## config.mk

```make
export PLATFORM = asap7
export DESIGN_NAME = ripple_carry_adder
export DESIGN_NICKNAME = d
export VERILOG_FILES = /design/src/rtl/rca_pkg.sv /design/src/rtl/ripple_carry_adder_full_adder.sv /design/src/rtl/ripple_carry_adder.sv
export SDC_FILE = /design/constraint.sdc
export NUM_CORES = 1
export LEC_CHECK = 0
export BUFFER_PORTS_ARGS = -buffer_cell BUFx3_ASAP7_75t_R
export CAP_MARGIN = 20
export CORE_MARGIN = 1
export CORE_UTILIZATION = 50
export CORNER = TC
export DETAILED_ROUTE_END_ITERATION = 10
export PLACE_DENSITY_LB_ADDON = 0.12
export SLEW_MARGIN = 15
export SYNTH_ARGS = -nofsm -noshare
export SYNTH_HDL_FRONTEND = slang
export SYNTH_SLANG_ARGS = --single-unit
export TNS_END_PERCENT = 5
```

## constraint.sdc

```tcl
# times in ps, capacitances in fF
create_clock -name clk -period 3480 [get_ports clk]
set_input_delay 696 -clock clk [delete_from_list [all_inputs] [get_ports clk]]
set_output_delay 696 -clock clk [all_outputs]
set_load 2 [all_outputs]
```

## src/rtl/rca_pkg.sv

```systemverilog
// Shared definitions for the ripple-carry adder and its sibling adder variants.
package rca_pkg;

  localparam int RCA_DEFAULT_WIDTH = 64;

  typedef logic [RCA_DEFAULT_WIDTH-1:0] rca_word_t;

endpackage : rca_pkg

```

## src/rtl/ripple_carry_adder_full_adder.sv

```systemverilog
// One-bit full-adder cell; one instance per bit forms the ripple chain.
module full_adder (
  input  logic a,
  input  logic b,
  input  logic cin,
  output logic s,
  output logic cout
);

  logic p;

  assign p    = a ^ b;
  assign s    = p ^ cin;
  assign cout = (a & b) | (cin & p);

endmodule : full_adder

```

## src/rtl/ripple_carry_adder.sv

```systemverilog
// Registered WIDTH-bit ripple-carry adder, one cycle of latency, valid-qualified.
// Optional registered signed-overflow output ovf when RCA_OVERFLOW_EN is defined.
module ripple_carry_adder
  import rca_pkg::*;
#(
  parameter int WIDTH = RCA_DEFAULT_WIDTH
) (
  input  logic             clk,
  input  logic             rst_n,
  input  logic             in_valid,
  input  logic [WIDTH-1:0] a,
  input  logic [WIDTH-1:0] b,
  output logic [WIDTH-1:0] sum,
  output logic             co,
`ifdef RCA_OVERFLOW_EN
  output logic             ovf,
`endif
  output logic             out_valid
);

  logic [WIDTH:0]   carry;
  logic [WIDTH-1:0] s;

  assign carry[0] = 1'b0;

  // Carry ripples strictly bit by bit; no lookahead anywhere in the chain.
  for (genvar i = 0; i < WIDTH; i++) begin : g_chain
    full_adder u_fa (
      .a    (a[i]),
      .b    (b[i]),
      .cin  (carry[i]),
      .s    (s[i]),
      .cout (carry[i+1])
    );
  end

  logic [WIDTH-1:0] sum_d, sum_q;
  logic             co_d, co_q;
  logic             valid_q;

  // NOTE: every always_comb output gets a default first (the hold value), so no latch is inferred.
  always_comb begin
    sum_d = sum_q;
    co_d  = co_q;
    if (in_valid) begin
      sum_d = s;
      co_d  = carry[WIDTH];
    end
  end

  // NOTE: sequential state uses non-blocking assignments so all registers update together on the edge.
  always_ff @(posedge clk or negedge rst_n) begin
    if (!rst_n) begin
      sum_q   <= '0;
      co_q    <= 1'b0;
      valid_q <= 1'b0;
    end else begin
      sum_q   <= sum_d;
      co_q    <= co_d;
      valid_q <= in_valid;
    end
  end

  assign sum       = sum_q;
  assign co        = co_q;
  assign out_valid = valid_q;

`ifdef RCA_OVERFLOW_EN
  logic ovf_d, ovf_q;

  // Signed overflow: carry into the sign bit differs from carry out of it.
  always_comb begin
    ovf_d = ovf_q;
    if (in_valid) ovf_d = carry[WIDTH] ^ carry[WIDTH-1];
  end

  always_ff @(posedge clk or negedge rst_n) begin
    if (!rst_n) ovf_q <= 1'b0;
    else        ovf_q <= ovf_d;
  end

  assign ovf = ovf_q;
`endif

endmodule : ripple_carry_adder

```

## asap7_excerpts/config.mk

```make
# Some lines of asap7/config.mk
# The design's config.mk overrides what is set with ?=.
export DONT_USE_CELLS          = *x1p*_ASAP7* *xp*_ASAP7*
export DONT_USE_CELLS          += SDF* ICG*
export IO_PLACER_H             ?= M4
export IO_PLACER_V             ?= M5
export MIN_ROUTING_LAYER       ?= M2
export MIN_CLK_ROUTING_LAYER   ?= M4
export MAX_ROUTING_LAYER       ?= M7
```

## asap7_excerpts/tech.lef

```lef
# Some lines of asap7/lef/asap7_tech_1x_201209.lef
LAYER M1
  TYPE ROUTING ;
  DIRECTION VERTICAL ;
  PITCH 0.036 ;
  WIDTH 0.018 ;
END M1
LAYER M2
  TYPE ROUTING ;
  DIRECTION HORIZONTAL ;
  WIDTH 0.018 ;
  PITCH 0.045 0.036 ;
END M2
LAYER M3
  TYPE ROUTING ;
  DIRECTION VERTICAL ;
  PITCH 0.036 ;
  WIDTH 0.018 ;
END M3
LAYER M4
  TYPE ROUTING ;
  DIRECTION HORIZONTAL ;
  PITCH 0.048 ;
  WIDTH 0.024 ;
END M4
LAYER M5
  TYPE ROUTING ;
  DIRECTION VERTICAL ;
  PITCH 0.048 ;
  WIDTH 0.024 ;
END M5
LAYER M6
  TYPE ROUTING ;
  DIRECTION HORIZONTAL ;
  PITCH 0.064 ;
  WIDTH 0.032 ;
END M6
LAYER M7
  TYPE ROUTING ;
  DIRECTION VERTICAL ;
  PITCH 0.064 ;
  WIDTH 0.032 ;
  TYPE ROUTING ;
  DIRECTION VERTICAL ;
END M7
# Some lines of asap7/lef/asap7sc7p5t_28_R_1x_220121a.lef
SITE asap7sc7p5t
  CLASS CORE ;
  SIZE 0.054 BY 0.270 ;
END asap7sc7p5t
```

## asap7_excerpts/setRC.tcl

```tcl
# Some lines of asap7/setRC.tcl
# Resistance in kohm and capacitance in fF, per um of wire. Final timing uses extracted values instead.
set_layer_rc -layer M2 -resistance 4.62311E-02 -capacitance 1.84542E-01
set_layer_rc -layer M3 -resistance 3.63251E-02 -capacitance 1.53955E-01
set_layer_rc -layer M4 -resistance 2.03083E-02 -capacitance 1.89434E-01
set_layer_rc -layer M5 -resistance 1.93005E-02 -capacitance 1.71593E-01
set_layer_rc -layer M6 -resistance 1.18619E-02 -capacitance 1.76146E-01
set_layer_rc -layer M7 -resistance 1.25311E-02 -capacitance 1.47030E-01
set_wire_rc -signal -resistance 3.23151E-02 -capacitance 1.73323E-01
set_wire_rc -clock -resistance 5.13971E-02 -capacitance 1.44549E-01
```

## asap7_excerpts/cells.lib

```liberty
/* An excerpt, not the whole library; the values are those that the flow read. Cells: for some kinds
   of gate, the type with the most instances after synthesis of the first run. It also covers part
   of the worst setup path after synthesis of the first run. Some of that path's arcs have their
   delay table, with only the index points near the path's slews and loads. Of an arc's conditions,
   only those that set its delay on the path are kept. Further tables are examples, with their first
   few index points only. All files have the units and conditions of the first. Other cells,
   attributes and tables are omitted. */
/* asap7/lib/NLDM/asap7sc7p5t_INVBUF_RVT_TT_nldm_220122.lib.gz */
library (asap7sc7p5t_INVBUF_RVT_TT_nldm_211120) {
  delay_model : table_lookup;
  capacitive_load_unit (1,ff);
  leakage_power_unit : "1pW";
  time_unit : "1ps";
  voltage_unit : "1V";
  nom_temperature : 25;
  nom_voltage : 0.7;
  operating_conditions (PVT_0P7V_25C) {
    process : 1;
    temperature : 25;
    voltage : 0.7;
  }
  lu_table_template (delay_template_7x7_x1) {
    variable_1 : input_net_transition;
    variable_2 : total_output_net_capacitance;
  }
  cell (INVx1_ASAP7_75t_R) {
    area : 0.04374;
    leakage_power () {
      value : 51.1588;
    }
    pin (Y) {
      direction : output;
      function : "!A";
      timing () {
        related_pin : "A";
        timing_sense : negative_unate;
        timing_type : combinational;
        cell_fall (delay_template_7x7_x1) {
          index_1 ("20, 40");
          index_2 ("0.72, 1.44, 2.88");
          values ( \
            "10.1061, 13.3743, 18.4017", \
            "13.269, 17.8226, 24.5832" \
          );
        }
      }
    }
    pin (A) {
      direction : input;
      capacitance : 0.619928;
    }
  }
}
/* asap7/lib/NLDM/asap7sc7p5t_OA_RVT_TT_nldm_211120.lib.gz */
library (asap7sc7p5t_OA_RVT_TT_nldm_211120) {
  lu_table_template (delay_template_7x7_x1) {
    variable_1 : input_net_transition;
    variable_2 : total_output_net_capacitance;
  }
  cell (OA21x2_ASAP7_75t_R) {
    area : 0.10206;
    leakage_power () {
      value : 177.822;
    }
    pin (Y) {
      direction : output;
      function : "(A1 * B) + (A2 * B)";
      timing () {
        related_pin : "B";
        timing_sense : positive_unate;
        timing_type : combinational;
        when : "(A1 * !A2)";
        cell_rise (delay_template_7x7_x1) {
          index_1 ("5, 10, 20");
          index_2 ("1.44, 2.88");
          values ( \
            "21.7928, 25.4705", \
            "22.9436, 26.6196", \
            "25.2324, 28.9025" \
          );
        }
      }
    }
    pin (A1) {
      direction : input;
      capacitance : 0.554684;
    }
    pin (A2) {
      direction : input;
      capacitance : 0.584891;
    }
    pin (B) {
      direction : input;
      capacitance : 0.572654;
    }
  }
}
/* asap7/lib/NLDM/asap7sc7p5t_SEQ_RVT_TT_nldm_220123.lib */
library (asap7sc7p5t_SEQ_RVT_TT_nldm_220123) {
  power_lut_template (passive_power_template_7x1) {
    variable_1 : input_transition_time;
  }
  cell (DFFASRHQNx1_ASAP7_75t_R) {
    area : 0.37908;
    leakage_power () {
      value : 288.555;
    }
    pin (QN) {
      direction : output;
      function : "IQN";
    }
    pin (CLK) {
      direction : input;
      capacitance : 0.462899;
      internal_power () {
        when : "(!D * !RESETN * !SETN * !QN)";
        rise_power (passive_power_template_7x1) {
          index_1 ("5, 10, 20");
          values ( \
            "0.267014, 0.264108, 0.259228" \
          );
        }
      }
    }
    pin (D) {
      direction : input;
      capacitance : 0.561679;
    }
    pin (RESETN) {
      direction : input;
      capacitance : 0.73979;
    }
    pin (SETN) {
      direction : input;
      capacitance : 1.07945;
    }
    ff (IQN,IQNN) {
      clear : "!SETN";
      clocked_on : "CLK";
      next_state : "!D";
      preset : "!RESETN";
    }
  }
}
/* asap7/lib/NLDM/asap7sc7p5t_SIMPLE_RVT_TT_nldm_211120.lib.gz */
library (asap7sc7p5t_SIMPLE_RVT_TT_nldm_211120) {
  lu_table_template (delay_template_7x7_x1) {
    variable_1 : input_net_transition;
    variable_2 : total_output_net_capacitance;
  }
  cell (AND2x2_ASAP7_75t_R) {
    area : 0.08748;
    pin (Y) {
      direction : output;
      function : "(A * B)";
      timing () {
        related_pin : "A";
        timing_sense : positive_unate;
        timing_type : combinational;
        cell_fall (delay_template_7x7_x1) {
          index_1 ("5, 10");
          index_2 ("1.44, 2.88, 5.76");
          values ( \
            "19.9919, 23.1239, 28.4419", \
            "21.725, 24.9537, 30.1952" \
          );
        }
      }
    }
    pin (A) {
      direction : input;
      capacitance : 0.483326;
    }
    pin (B) {
      direction : input;
      capacitance : 0.526322;
    }
  }
  cell (FAx1_ASAP7_75t_R) {
    area : 0.20412;
    leakage_power () {
      value : 212.189;
    }
    pin (CON) {
      direction : output;
      function : "(!A * !B) + (!A * !CI) + (!B * !CI)";
      timing () {
        related_pin : "CI";
        timing_sense : negative_unate;
        timing_type : combinational;
        when : "(!A * B)";
        cell_rise (delay_template_7x7_x1) {
          index_1 ("5, 10, 20");
          index_2 ("0.72, 1.44");
          values ( \
            "18.5292, 24.3588", \
            "20.0723, 25.8776", \
            "23.0903, 28.9828" \
          );
        }
      }
    }
    pin (SN) {
      direction : output;
      function : "(A * B * !CI) + (A * !B * CI) + (!A * B * CI) + (!A * !B * !CI)";
      timing () {
        related_pin : "CI";
        timing_sense : positive_unate;
        timing_type : combinational;
        when : "(!A * B)";
        cell_fall (delay_template_7x7_x1) {
          index_1 ("5, 10, 20");
          index_2 ("0.72, 1.44, 2.88");
          values ( \
            "36.7449, 50.4959, 77.5302", \
            "38.0219, 51.8179, 79.0035", \
            "40.9192, 54.6979, 82.2491" \
          );
        }
      }
    }
    pin (A) {
      direction : input;
      capacitance : 1.82696;
    }
    pin (B) {
      direction : input;
      capacitance : 1.99671;
    }
    pin (CI) {
      direction : input;
      capacitance : 1.49446;
    }
  }
  cell (NAND2x1_ASAP7_75t_R) {
    area : 0.08748;
    leakage_power () {
      value : 91.2355;
    }
    pin (Y) {
      direction : output;
      function : "(!A) + (!B)";
      timing () {
        related_pin : "A";
        timing_sense : negative_unate;
        timing_type : combinational;
        cell_rise (delay_template_7x7_x1) {
          index_1 ("20, 40");
          index_2 ("0.72, 1.44, 2.88");
          values ( \
            "15.7507, 18.7545, 24.5881", \
            "21.3315, 25.3203, 32.1452" \
          );
        }
      }
    }
    pin (A) {
      direction : input;
      capacitance : 0.990183;
    }
    pin (B) {
      direction : input;
      capacitance : 0.990331;
    }
  }
}
```

Use of the excerpt's cells after synthesis of the first run:

Cells by type
* INVx1: count 128, total area 5.599 sq um
* DFFASRHQNx1: count 66, total area 25.019 sq um
* OA21x2: count 65, total area 6.634 sq um
* NAND2x1: count 64, total area 5.599 sq um
* FAx1: count 63, total area 12.860 sq um
* AND2x2: count 1, total area 0.087 sq um
* types not in the excerpt (5): count 17, total area 1.633 sq um
* total: count 404, total area 57.431 sq um

Worst setup path after synthesis of the first run, arc by arc:

Ideal clock, no wire load.

* kind: input-to-reg
* arrival at the input port: 696.0 ps

Arc by arc
* AND2x2: arc A -> Y, transitions fall -> fall, input slew 0.0 ps, output load 2.59 fF, arc delay 20.7 ps
* FAx1: arc CI -> CON, transitions fall -> rise, input slew 13.7 ps, output load 0.62 fF, arc delay 20.4 ps
* INVx1: arc A -> Y, transitions rise -> fall, input slew 33.3 ps, output load 1.49 fF, arc delay 16.6 ps
* FAx1: arc CI -> CON, transitions fall -> rise, input slew 18.1 ps, output load 0.62 fF, arc delay 21.7 ps
* INVx1: arc A -> Y, transitions rise -> fall, input slew 34.0 ps, output load 1.49 fF, arc delay 16.7 ps
* FAx1: arc CI -> CON, transitions fall -> rise, input slew 18.3 ps, output load 0.62 fF, arc delay 21.7 ps
* INVx1: arc A -> Y, transitions rise -> fall, input slew 34.0 ps, output load 1.49 fF, arc delay 16.7 ps
* FAx1: arc CI -> CON, transitions fall -> rise, input slew 18.3 ps, output load 0.62 fF, arc delay 21.7 ps
* INVx1: arc A -> Y, transitions rise -> fall, input slew 34.0 ps, output load 1.49 fF, arc delay 16.7 ps
* FAx1: arc CI -> CON, transitions fall -> rise, input slew 18.3 ps, output load 0.62 fF, arc delay 21.7 ps
* INVx1: arc A -> Y, transitions rise -> fall, input slew 34.0 ps, output load 1.49 fF, arc delay 16.7 ps
* FAx1: arc CI -> CON, transitions fall -> rise, input slew 18.3 ps, output load 0.62 fF, arc delay 21.7 ps
* [... 104 more ...]
* INVx1: arc A -> Y, transitions rise -> fall, input slew 34.0 ps, output load 1.49 fF, arc delay 16.7 ps
* FAx1: arc CI -> CON, transitions fall -> rise, input slew 18.3 ps, output load 0.62 fF, arc delay 21.7 ps
* INVx1: arc A -> Y, transitions rise -> fall, input slew 34.0 ps, output load 1.49 fF, arc delay 16.7 ps
* FAx1: arc CI -> CON, transitions fall -> rise, input slew 18.3 ps, output load 0.62 fF, arc delay 21.7 ps
* INVx1: arc A -> Y, transitions rise -> fall, input slew 34.0 ps, output load 1.49 fF, arc delay 16.7 ps
* FAx1: arc CI -> CON, transitions fall -> rise, input slew 18.3 ps, output load 0.62 fF, arc delay 21.7 ps
* INVx1: arc A -> Y, transitions rise -> fall, input slew 34.0 ps, output load 1.49 fF, arc delay 16.7 ps
* FAx1: arc CI -> CON, transitions fall -> rise, input slew 18.3 ps, output load 0.62 fF, arc delay 21.7 ps
* INVx1: arc A -> Y, transitions rise -> fall, input slew 34.0 ps, output load 1.49 fF, arc delay 16.7 ps
* FAx1: arc CI -> SN, transitions fall -> fall, input slew 18.3 ps, output load 0.95 fF, arc delay 44.9 ps
* NAND2x1: arc A -> Y, transitions fall -> rise, input slew 29.6 ps, output load 0.57 fF, arc delay 17.7 ps
* OA21x2: arc B -> Y, transitions rise -> rise, input slew 17.2 ps, output load 0.56 fF, arc delay 22.3 ps

* arrival time: 3185.2 ps
* data required time: 3461.2 ps
* setup slack: 275.9 ps

==> flow_summary_export.csv, run 1 <==
group,metric,value,unit
worst_setup_path,r2r-end,"sum[57]",
clock_tree,clk_latency,61,ps
pwr,powerDensity,940,mW/mm2
clock_tree,cts_tree,"done",
worst_setup_path,crit_top_cell,"FAx1",
worst_setup_path,reg2reg_from,"sum[57]",
pwr,power.leakage,0.0519,uW
place,placed_cell_area,78.4,um2
finish,mostFrequentLayoutCells,"196 x BUFx3, 128 x INVx1, 66 x DFFASRHQNx1, 66 x TIEHIx1, 65 x OA21x2",
worst_setup_path,worstPathMaxFanout,2,
global_route,grt_overflow,0,
clock_tree,ctsResizeCount,0,
worst_setup_path,arrival,3321,ps
finish,mostFrequentLayoutCell,"BUFx3",
clock_tree,cts.root.buffer_cell,"BUFx4",
routing,wire_per_inst,1.58,um
worst_setup_path,max_stage_delay,48,ps
worst_setup_path,endpoint,"sum[63]",
worst_setup_path,reg2reg_slack,3366,ps
worst_setup_path,worstSetupStartpointType,"input port",
synthesis,ys_types,11,
timing,min_period_over_period,94.2,%
floorplan,io_pins,197,
floorplan,std_cell_rows,39,
finish,final_nets,857,
clock_tree,clock-sinks,66,
finish,drive_above_1_share,41.7,%
timing,setup_ws,202,ps
finish,fill_cells,599,
timing,finalCriticalPeriod,3278,ps
worst_setup_path,crit_buf_inv,63,
routing,drt.antenna.violating_nets,0,
synthesis,syn_area,57.4,um2
worst_setup_path,path_class,"input port to flip-flop",
timing,finClkSkew,0,ps
floorplan,fp.dieW,12.7,um
worst_setup_path,startpoint,"a[0]",
synthesis,syn_avg_cell_area,0.142,um2
floorplan,dieHeight,12.7,um
global_route,grt_max_degree,76,
synthesis,yosysWarnings,1,
timing,slew_headroom,18.6,%
timing,hold_violations,0,
finish,post-route-util,71.6,%
routing,dr.pass1.iters,4,
timing,rsz0062_at_grt,"false",
worst_setup_path,slowest_stage,"FAx1",
place,place.gp.congestion,0.562,
synthesis,synth_cells,404,
worst_setup_path,cp.required,3523,ps
clock_tree,cts_setup_buffers,0,
routing,route.detailed.drc,0,
timing,setup-tns-final,0,ps
floorplan,die-area,162,um2
routing,dr.first_iter.drc_count,100,
synthesis,yosys_register_bits,66,
clock_tree,clk_path_buf_depth,2,
clock_tree,clk_transition_reported_paths,21,ps
floorplan,initial_core_util,51.3,%
clock_tree,hold_buffers,0,
place,portBuffers,196,
run,max_cap_viol_count,0,
finish,regArea,25.0,um2
global_route,grt_pass1_vias,4351,
finish,synthToLayoutAreaGrowth,39.7,%
global_route,grt_pass1_wl,1.96,mm
clock_tree,cts_buffers,9,
pwr,peakVddDrop,0.457,mV
finish,n_antenna_cell,0,
status,status,"complete, no violations",
timing,worstMarginPinSlew,260,ps
routing,vias_per_cell,5.47,
floorplan,coreArea,112,um2
routing,wl,1.18,mm
global_route,track_usage,9.44,%
timing,setup_violations,0,
finish,multi_input_area,25.4,um2
clock_tree,htreeDepth,3,
worst_setup_path,rr_worst_depth,2,
worst_setup_path,critPathCaptureType,"flip-flop",
routing,vias,4078,
place,pre_cts_ws,110,ps
worst_setup_path,cp_top_family,"adder cells",
finish,fin_area,80.2,um2
worst_hold_path,hp-class,"flip-flop to flip-flop",
worst_setup_path,cp.depth,129,
timing,slew_viol_final,0,
place,dp_hpwl,997,um
timing,timing.fmax,305,MHz
synthesis,yosysSeqAreaShare,43.6,%
stage by stage:
step / total power [uW] / cells / hold WS (ps)
final: 75.4 / 745 / 71.7
after global routing: 78.5 / 745 / 72.9
after CTS: 76.0 / 745 / 71.9
after detailed placement: 59.5 / 730 / 72.1
after global placement: 59.2 / 730 / 72.0
after floorplan: 46.7 / 469 / 78.9
worst min-delay path by stage:
stage             from  endpoint  slack [ps]  cells past startpoint
6_report       sum[30]   sum[30]          72                      2
2_1_floorplan       co        co          79                      2
5_1_grt        sum[30]   sum[30]          73                      2
4_1_cts        sum[31]   sum[31]          72                      2
3_3_place_gp   sum[32]   sum[32]          72                      2
3_5_place_dp   sum[38]   sum[38]          72                      2
state kept, by name, summed over array words and instances, names as in the netlist:
signal     count
co             1
sum           64
out_valid      1
final cells by class:
| type | count | area share (%) |
|---|---|---|
| well taps | 78 | 2.84 |
| flip-flops and latches | 66 | 31.2 |
| clock inverters | 1 | 0.0909 |
| clock buffers | 14 | 2.15 |
| inverters | 128 | 6.98 |
| multi-input cells | 195 | 31.6 |
| repair buffers | 197 | 21.5 |
| tie cells | 66 | 3.60 |
cells in the mapped netlist:
master,instances,share of area (%)
INVx1,128,9.7
NOR2x1,1,0.15
BUFx6f,5,1.3
FAx1,63,22
AND2x2,1,0.15
BUFx2,9,1.1
OA21x2,65,12
NAND2x1,64,9.7
DFFASRHQNx1,66,44
TIEHIx1,1,0.076
OAI21x1,1,0.20
layer usage:
| layer | wire [um] | GRT usage [%] | part of all wire (%) |
|---|---|---|---|
| M7 | 0 | 0 | 0 |
| M6 | 0 | 0 | 0 |
| M5 | 137 | 6.51 | 12 |
| M4 | 144 | 4.74 | 12 |
| M3 | 536 | 17.1 | 45 |
| M2 | 362 | 19.1 | 31 |
worst register-to-register path, delay by kind of cell (launching register included):
family	cells	stage delay, ps
DFF	1	59
AOI/OAI and AO/OA	1	24
buffers and inverters	1	16
kinds of logic after synthesis:
family          Yosys count  share of synthesized area, %
compound gates           66                          11.8
simple gates             66                          10.1
other cells               1                        0.0762
buf+inv                 142                          12.2
fa+ha+maj                63                          22.4
flops                    66                          43.6
report_power, final:
group | internal, uW | switching, uW
combinational | 16.5 | 15.7
sequential | 25.4 | 1.17
clock | 9.08 | 7.50
Note: power is estimated with default switching activity, not from simulation.
==> inputs of run 2 (changes only) <==
Settings changed: CORE_UTILIZATION 50 to 53, SETUP_SLACK_MARGIN set to 40.0.
Clock period 3480 ps to 4050 ps, I/O delays scaled along.
==> run 2 against run 1 <==
Setup slack better by 450 ps. Flip-flop and latch count stayed put. Register-to-register slack better by 570 ps. Count of clock-buffer cells in the layout is 2 higher. Critical path depth stayed put. Die area is 4.8% lower. Sequential share of layout area is 0.074 points higher. Worst hold slack worse by 1.3 ps. Clock skew stayed put. Combinational power is 14% lower. Critical path type unchanged. Largest power group unchanged.
==> flow_summary_export.csv, run 2 (same netlist as run 1, synthesis figures left out) <==
group,metric,value,unit
global_route,track_usage,9.74,%
global_route,grt_overflow,0,
place,place.gp.congestion,0.551,
routing,wl,1.15,mm
timing,slew_headroom,31.5,%
routing,route.detailed.drc,0,
routing,maxUsedRoutingLayer,"M5",
worst_setup_path,worstSetupStartpointType,"input port",
floorplan,dieHeight,12.4,um
global_route,grt_pass1_wl,1.91,mm
worst_setup_path,worstPathMaxFanout,2,
worst_setup_path,crit_top_cell,"FAx1",
worst_setup_path,reg2reg_slack,3934,ps
finish,post-route-util,75.2,%
clock_tree,cts_tree,"done",
timing,rsz0062_at_grt,"false",
routing,wl_m2,328,um
finish,synthToLayoutAreaGrowth,39.3,%
routing,drt.antenna.violating_nets,0,
worst_setup_path,reg2reg_from,"sum[22]",
worst_hold_path,hp-class,"flip-flop to flip-flop",
timing,timing.fmax,294,MHz
worst_setup_path,arrival,3442,ps
finish,n_antenna_cell,0,
timing,setup-tns-final,0,ps
routing,vias,4082,
timing,finalCriticalPeriod,3400,ps
clock_tree,clock-sinks,66,
pwr,powerDensity,796,mW/mm2
global_route,grt_pass1_vias,4294,
floorplan,die-area,154,um2
routing,vias_per_cell,5.49,
worst_setup_path,max_stage_delay,46,ps
floorplan,io_pins,197,
worst_setup_path,slowest_stage,"FAx1",
pwr,peakVddDrop,0.356,mV
worst_setup_path,crit_buf_inv,63,
clock_tree,cts_setup_buffers,0,
floorplan,fp.dieW,12.4,um
timing,setup_violations,0,
routing,wire_per_inst,1.55,um
timing,hold_violations,0,
global_route,grt_max_degree,74,
clock_tree,htreeDepth,3,
clock_tree,cts.root.buffer_cell,"BUFx2",
status,status,"complete, no violations",
finish,drive_above_1_share,41.8,%
floorplan,coreArea,106,um2
worst_setup_path,r2r-end,"sum[22]",
timing,worstMarginPinSlew,219,ps
finish,fill_cells,576,
worst_setup_path,cp.required,4091,ps
pwr,power.leakage,0.0517,uW
clock_tree,clk_latency,61,ps
worst_setup_path,rr_worst_depth,2,
worst_hold_path,holdPathEnd,"sum[39]",
finish,final_nets,857,
worst_setup_path,path_class,"input port to flip-flop",
floorplan,std_cell_rows,38,
worst_setup_path,critPathCaptureType,"flip-flop",
routing,dr.first_iter.drc_count,111,
floorplan,initial_core_util,54.0,%
clock_tree,ctsResizeCount,0,
worst_hold_path,holdCritStartpoint,"sum[39]",
run,max_cap_viol_count,0,
timing,slew_viol_final,0,
clock_tree,clk_path_buf_depth,2,
finish,largest_register_ffs,64,
clock_tree,hold_buffers,0,
routing,dr_wl_m3,522,um
finish,mostFrequentLayoutCell,"BUFx3",
worst_hold_path,min_path_cells,2,
clock_tree,cts_buffers,9,
routing,dr.pass1.iters,3,
clock_tree,clk_transition_reported_paths,32,ps
routing,dr_wl_m4,163,um
place,portBuffers,196,
timing,finClkSkew,0,ps
finish,mostFrequentLayoutCells,"196 x BUFx3, 128 x INVx1, 66 x DFFASRHQNx1, 66 x TIEHIx1, 65 x OA21x2",
place,dp_hpwl,980,um
worst_setup_path,cp_top_family,"adder cells",
timing,min_period_over_period,84.0,%
[run 2: cell count changes in the layout (fill, tap and decap cells not counted)]
cell,change
BUFx10,+2
BUFx2,+11
BUFx8,-2
BUFx4,-9
INVx3,-1
[run 2: per-layer routing]
| layer | track usage [%] | vias up |
|---|---|---|
| M2 | 19.7 | 2171 |
| M4 | 4.45 | 136 |
| M3 | 18.0 | 311 |
| M7 | 0 | - |
| M5 | 6.75 | 0 |
| M6 | 0 | 0 |
| M1 | - | 1464 |
[run 2: per-stage QoR]
| step | worst slack [ps] | hold WS, ps | cells | total power [uW] | instance area, um2 |
|---|---|---|---|---|---|
| after floorplan | 732 | 78.9 | 469 | 40.2 | 60.3 |
| after global placement | 617 | 72.0 | 728 | 50.8 | 78.4 |
| after detailed placement | 561 | 72.0 | 728 | 51.1 | 78.4 |
| after CTS | 618 | 70.5 | 744 | 64.1 | 80.0 |
| after global routing | 474 | 71.0 | 744 | 66.1 | 80.0 |
| final | 650 | 70.4 | 744 | 63.7 | 80.0 |
[run 2: worst reg2reg max path: cells and delay by family (launching register included)]
family | cells | stage delay, ps
AO/OA/AOI/OAI | 1 | 25
buffers and inverters | 1 | 17
flip-flops | 1 | 60
[run 2: worst max-delay path by stage]
stage | start | endpoint | slack (ps) | cells past startpoint
2_1_floorplan | a[0] | sum[63] | 732 | 128
3_3_place_gp | a[0] | sum[63] | 617 | 129
3_5_place_dp | a[0] | sum[63] | 561 | 129
4_1_cts | a[0] | sum[63] | 618 | 129
5_1_grt | a[0] | sum[63] | 474 | 129
6_report | a[0] | sum[63] | 650 | 129
[run 2: cell type report]
cell class              instances  area, um2  share of cell area (%)
multi-input cells             195       25.4                    31.7
flip-flops and latches         66       25.0                    31.3
repair buffers                197       17.2                    21.6
inverters                     128       5.60                    7.00
tie cells                      66       2.89                    3.61
well taps                      76       2.22                    2.77
clock buffers                  16       1.66                    2.08
[run 2: report_power, final]
part           switching, uW  total [uW]  internal (uW)  leakage (uW)
clock                   6.38        13.2           6.83       0.00198
combinational           13.5        27.7           14.2        0.0374
sequential              1.01        22.7           21.7        0.0123
total                   20.9        63.7           42.7        0.0517
==> inputs of run 3 (changes only) <==
Settings changed: ABC_AREA set to 1, CORE_UTILIZATION 53 to 45.
Clock period 4050 ps to 3050 ps, I/O delays scaled along.
==> run 3 against run 2 <==
The run now ends with negative setup slack unresolved. Final area is 0.93% higher. Setup slack worse by 790 ps. Register-to-register slack worse by 1000 ps. Sequential share of layout area is 0.29 points lower. Critical path depth stayed put.
==> flow_summary_export.csv, run 3 <==
group,metric,value,unit
synthesis,syn_avg_cell_area,0.142,um2
routing,route.detailed.drc,0,
synthesis,yosysWarnings,1,
clock_tree,cts_tree,"done",
routing,dr_wl_m3,547,um
global_route,grt_max_degree,86,
worst_setup_path,crit_buf_inv,63,
pwr,total_power,87.7,uW
global_route,grt_pass1_vias,4458,
routing,drt.antenna.violating_nets,0,
synthesis,synth_ff_type,"DFFASRHQNx1",
finish,drive_above_1_share,41.9,%
worst_setup_path,critPathCaptureType,"flip-flop",
worst_setup_path,path_class,"input port to flip-flop",
worst_setup_path,worstSetupStartpointType,"input port",
clock_tree,htreeDepth,3,
worst_setup_path,rr_worst_depth,3,
timing,finalCriticalPeriod,3195,ps
place,portBuffers,196,
synthesis,yosysMostFrequentCell,"INVx1",
synthesis,synth_top_area_share,43.5,%
finish,synthToLayoutAreaGrowth,40.4,%
timing,setup_ws,-145,ps
synthesis,async_flop_share,100,%
global_route,track_usage,8.96,%
synthesis,synth_cells,404,
routing,vias,4121,
status,status,"finished, violations left",
worst_hold_path,min_path_cells,3,
global_route,grt_overflow,0,
run,max_cap_viol_count,0,
finish,largest_register_ffs,64,
routing,vias_per_cell,5.48,
floorplan,fp.dieW,13.3,um
worst_setup_path,slowest_stage,"FAx1",
timing,timing.fmax,313,MHz
routing,dr.pass1.iters,2,
routing,dr.first_iter.drc_count,74,
floorplan,coreArea,124,um2
worst_setup_path,arrival,3238,ps
clock_tree,clk_path_buf_depth,2,
clock_tree,hold_buffers,0,
worst_setup_path,reg2reg_from,"sum[0]",
worst_hold_path,holdCritStartpoint,"sum[0]",
timing,worstMarginPinSlew,245,ps
clock_tree,cts_buffers,9,
floorplan,io_pins,197,
timing,slew_headroom,23.4,%
pwr,combPwrFrac,42.1,%
worst_setup_path,r2r-end,"sum[0]",
timing,min_period_over_period,105,%
routing,wl_m2,394,um
place,pre_cts_ws,-240,ps
pwr,pwr-share-seq,34.5,%
pwr,p_int,59.7,uW
clock_tree,clk_transition_reported_paths,19,ps
floorplan,initial_core_util,46.2,%
timing,rsz0062_at_grt,"true",
floorplan,dieHeight,13.3,um
pwr,swShare,31.8,%
place,dp_hpwl,1.01,mm
worst_setup_path,max_stage_delay,51,ps
timing,hold_violations,0,
synthesis,synth_area_leaders,"DFFASRHQNx1 44%, FAx1 22%, OA21x2 11%",
floorplan,std_cell_rows,41,
timing,setup_violations,5,
clock_tree,clock-sinks,66,
routing,wire_per_inst,1.62,um
finish,fin_area,80.8,um2
timing,slew_viol_final,0,
routing,dr_wl_m4,136,um
clock_tree,cts.root.buffer_cell,"BUFx4",
synthesis,yosysTopAreaCell,"DFFASRHQNx1",
worst_setup_path,reg2reg_slack,2922,ps
clock_tree,cts_setup_buffers,0,
global_route,grt_pass1_wl,2.00,mm
clock_tree,clk_latency,62,ps
worst_setup_path,crit_top_cell,"FAx1",
worst_setup_path,startpoint,"a[0]",
finish,n_antenna_cell,0,
pwr,powerDensity,1090,mW/mm2
pwr,p_clk_share,23.4,%
place,place.gp.congestion,0.563,
finish,multi_input_area,25.4,um2
worst_setup_path,cp_top_family,"adder cells",
synthesis,yosysSeqAreaShare,43.5,%
worst_hold_path,holdPathEnd,"sum[0]",
worst_setup_path,worstPathMaxFanout,2,
pwr,peakVddDrop,0.674,mV
routing,wl,1.22,mm
place,placed_cell_area,78.8,um2
pwr,p_switching,27.9,uW
synthesis,ys_types,13,
synthesis,synth_commonest_cells,"128 x INVx1, 66 x DFFASRHQNx1, 64 x NAND2x1, 64 x OA21x2, 63 x FAx1",
finish,mostFrequentLayoutCells,"198 x BUFx3, 128 x INVx1, 66 x DFFASRHQNx1, 66 x TIEHIx1",
timing,finClkSkew,0,ps
worst_hold_path,hp-class,"flip-flop to flip-flop",
status,violations,"negative setup slack",
finish,mostFrequentLayoutCell,"BUFx3",
floorplan,die-area,177,um2
finish,fill_cells,723,
pwr,power.leakage,0.0524,uW
finish,final_nets,859,
synthesis,syn_area,57.5,um2
worst_setup_path,cp.required,3094,ps
finish,regArea,25.0,um2
synthesis,yosys_register_bits,66,
run 3: worst register-to-register path, stage by stage (launching register included):
cell	delay [ps]
DFFASRHQNx1	57
INVx1	17
NOR2x1	14
AOI21x1	20
run 3: cells by family (layout without fill, tap and decap cells):
| group | Yosys count | after routing | share of synthesized area, % |
|---|---|---|---|
| and+or+nand+nor | 66 | 66 | 10.0 |
| other | 1 | 66 | 0.0761 |
| DFF | 66 | 66 | 43.5 |
| xor gates and xnor gates | 1 | 1 | 0.279 |
| AOI/OAI and AO/OA | 65 | 65 | 11.6 |
| adders and majority gates | 63 | 63 | 22.4 |
| buffers and inverters | 142 | 343 | 12.2 |
run 3: stage by stage:
stage               hold slack, ps  TNS (ps)  instances  util, %
detailed placement            69.2      -991        736     63.3
global placement              68.6      -702        736     63.3
finish                        68.5      -414        752     65.0
global route                  71.7     -1702        752     65.0
floorplan                     74.4      -114        469        -
CTS                           69.1      -608        752     65.0
run 3: cell type report:
type | count | area share [%]
Tie cell | 66 | 3.57
Sequential cell | 66 | 31.0
Timing Repair Buffer | 199 | 21.6
Clock buffer | 16 | 2.47
Tap cell | 82 | 2.96
Inverter | 128 | 6.93
Multi-Input combinational cell | 195 | 31.5
run 3: repair_timing:
action | CTS | global route
pin swaps | 3 | 3
gates resized for setup | 0 | 0
cloned | 0 | 0
endpoints found under the setup margin | 7 | 10
run 3: routing by layer:
layer / global-route usage [%] / up-vias / share of wire (%)
M1: - / 1467 / -
M2: 17.9 / 2207 / 32
M3: 16.5 / 304 / 45
M4: 4.05 / 135 / 11
M5: 6.59 / 6 / 11
M6: 0 / 2 / 0
M7: 0 / - / 0
run 3: power by group through the flow:
| stage | clock (uW) | combinational (uW) | sequential, uW |
|---|---|---|---|
| 2_1_floorplan | 0 | 22.6 | 30.8 |
| 3_3_place_gp | 0 | 36.9 | 30.9 |
| 3_5_place_dp | 0 | 37.2 | 31.0 |
| 4_1_cts | 20.8 | 37.4 | 30.3 |
| 5_1_grt | 21.8 | 39.0 | 30.5 |
| 6_report | 20.5 | 36.9 | 30.3 |
run 3: how the worst max path moves through the flow:
stage               to  slack (ps)  depth (start not counted)
2_1_floorplan  sum[63]         -65                        128
3_3_place_gp   sum[63]        -189                        129
3_5_place_dp   sum[63]        -240                        129
4_1_cts        sum[63]        -181                        129
5_1_grt        sum[63]        -331                        129
6_report       sum[63]        -145                        129
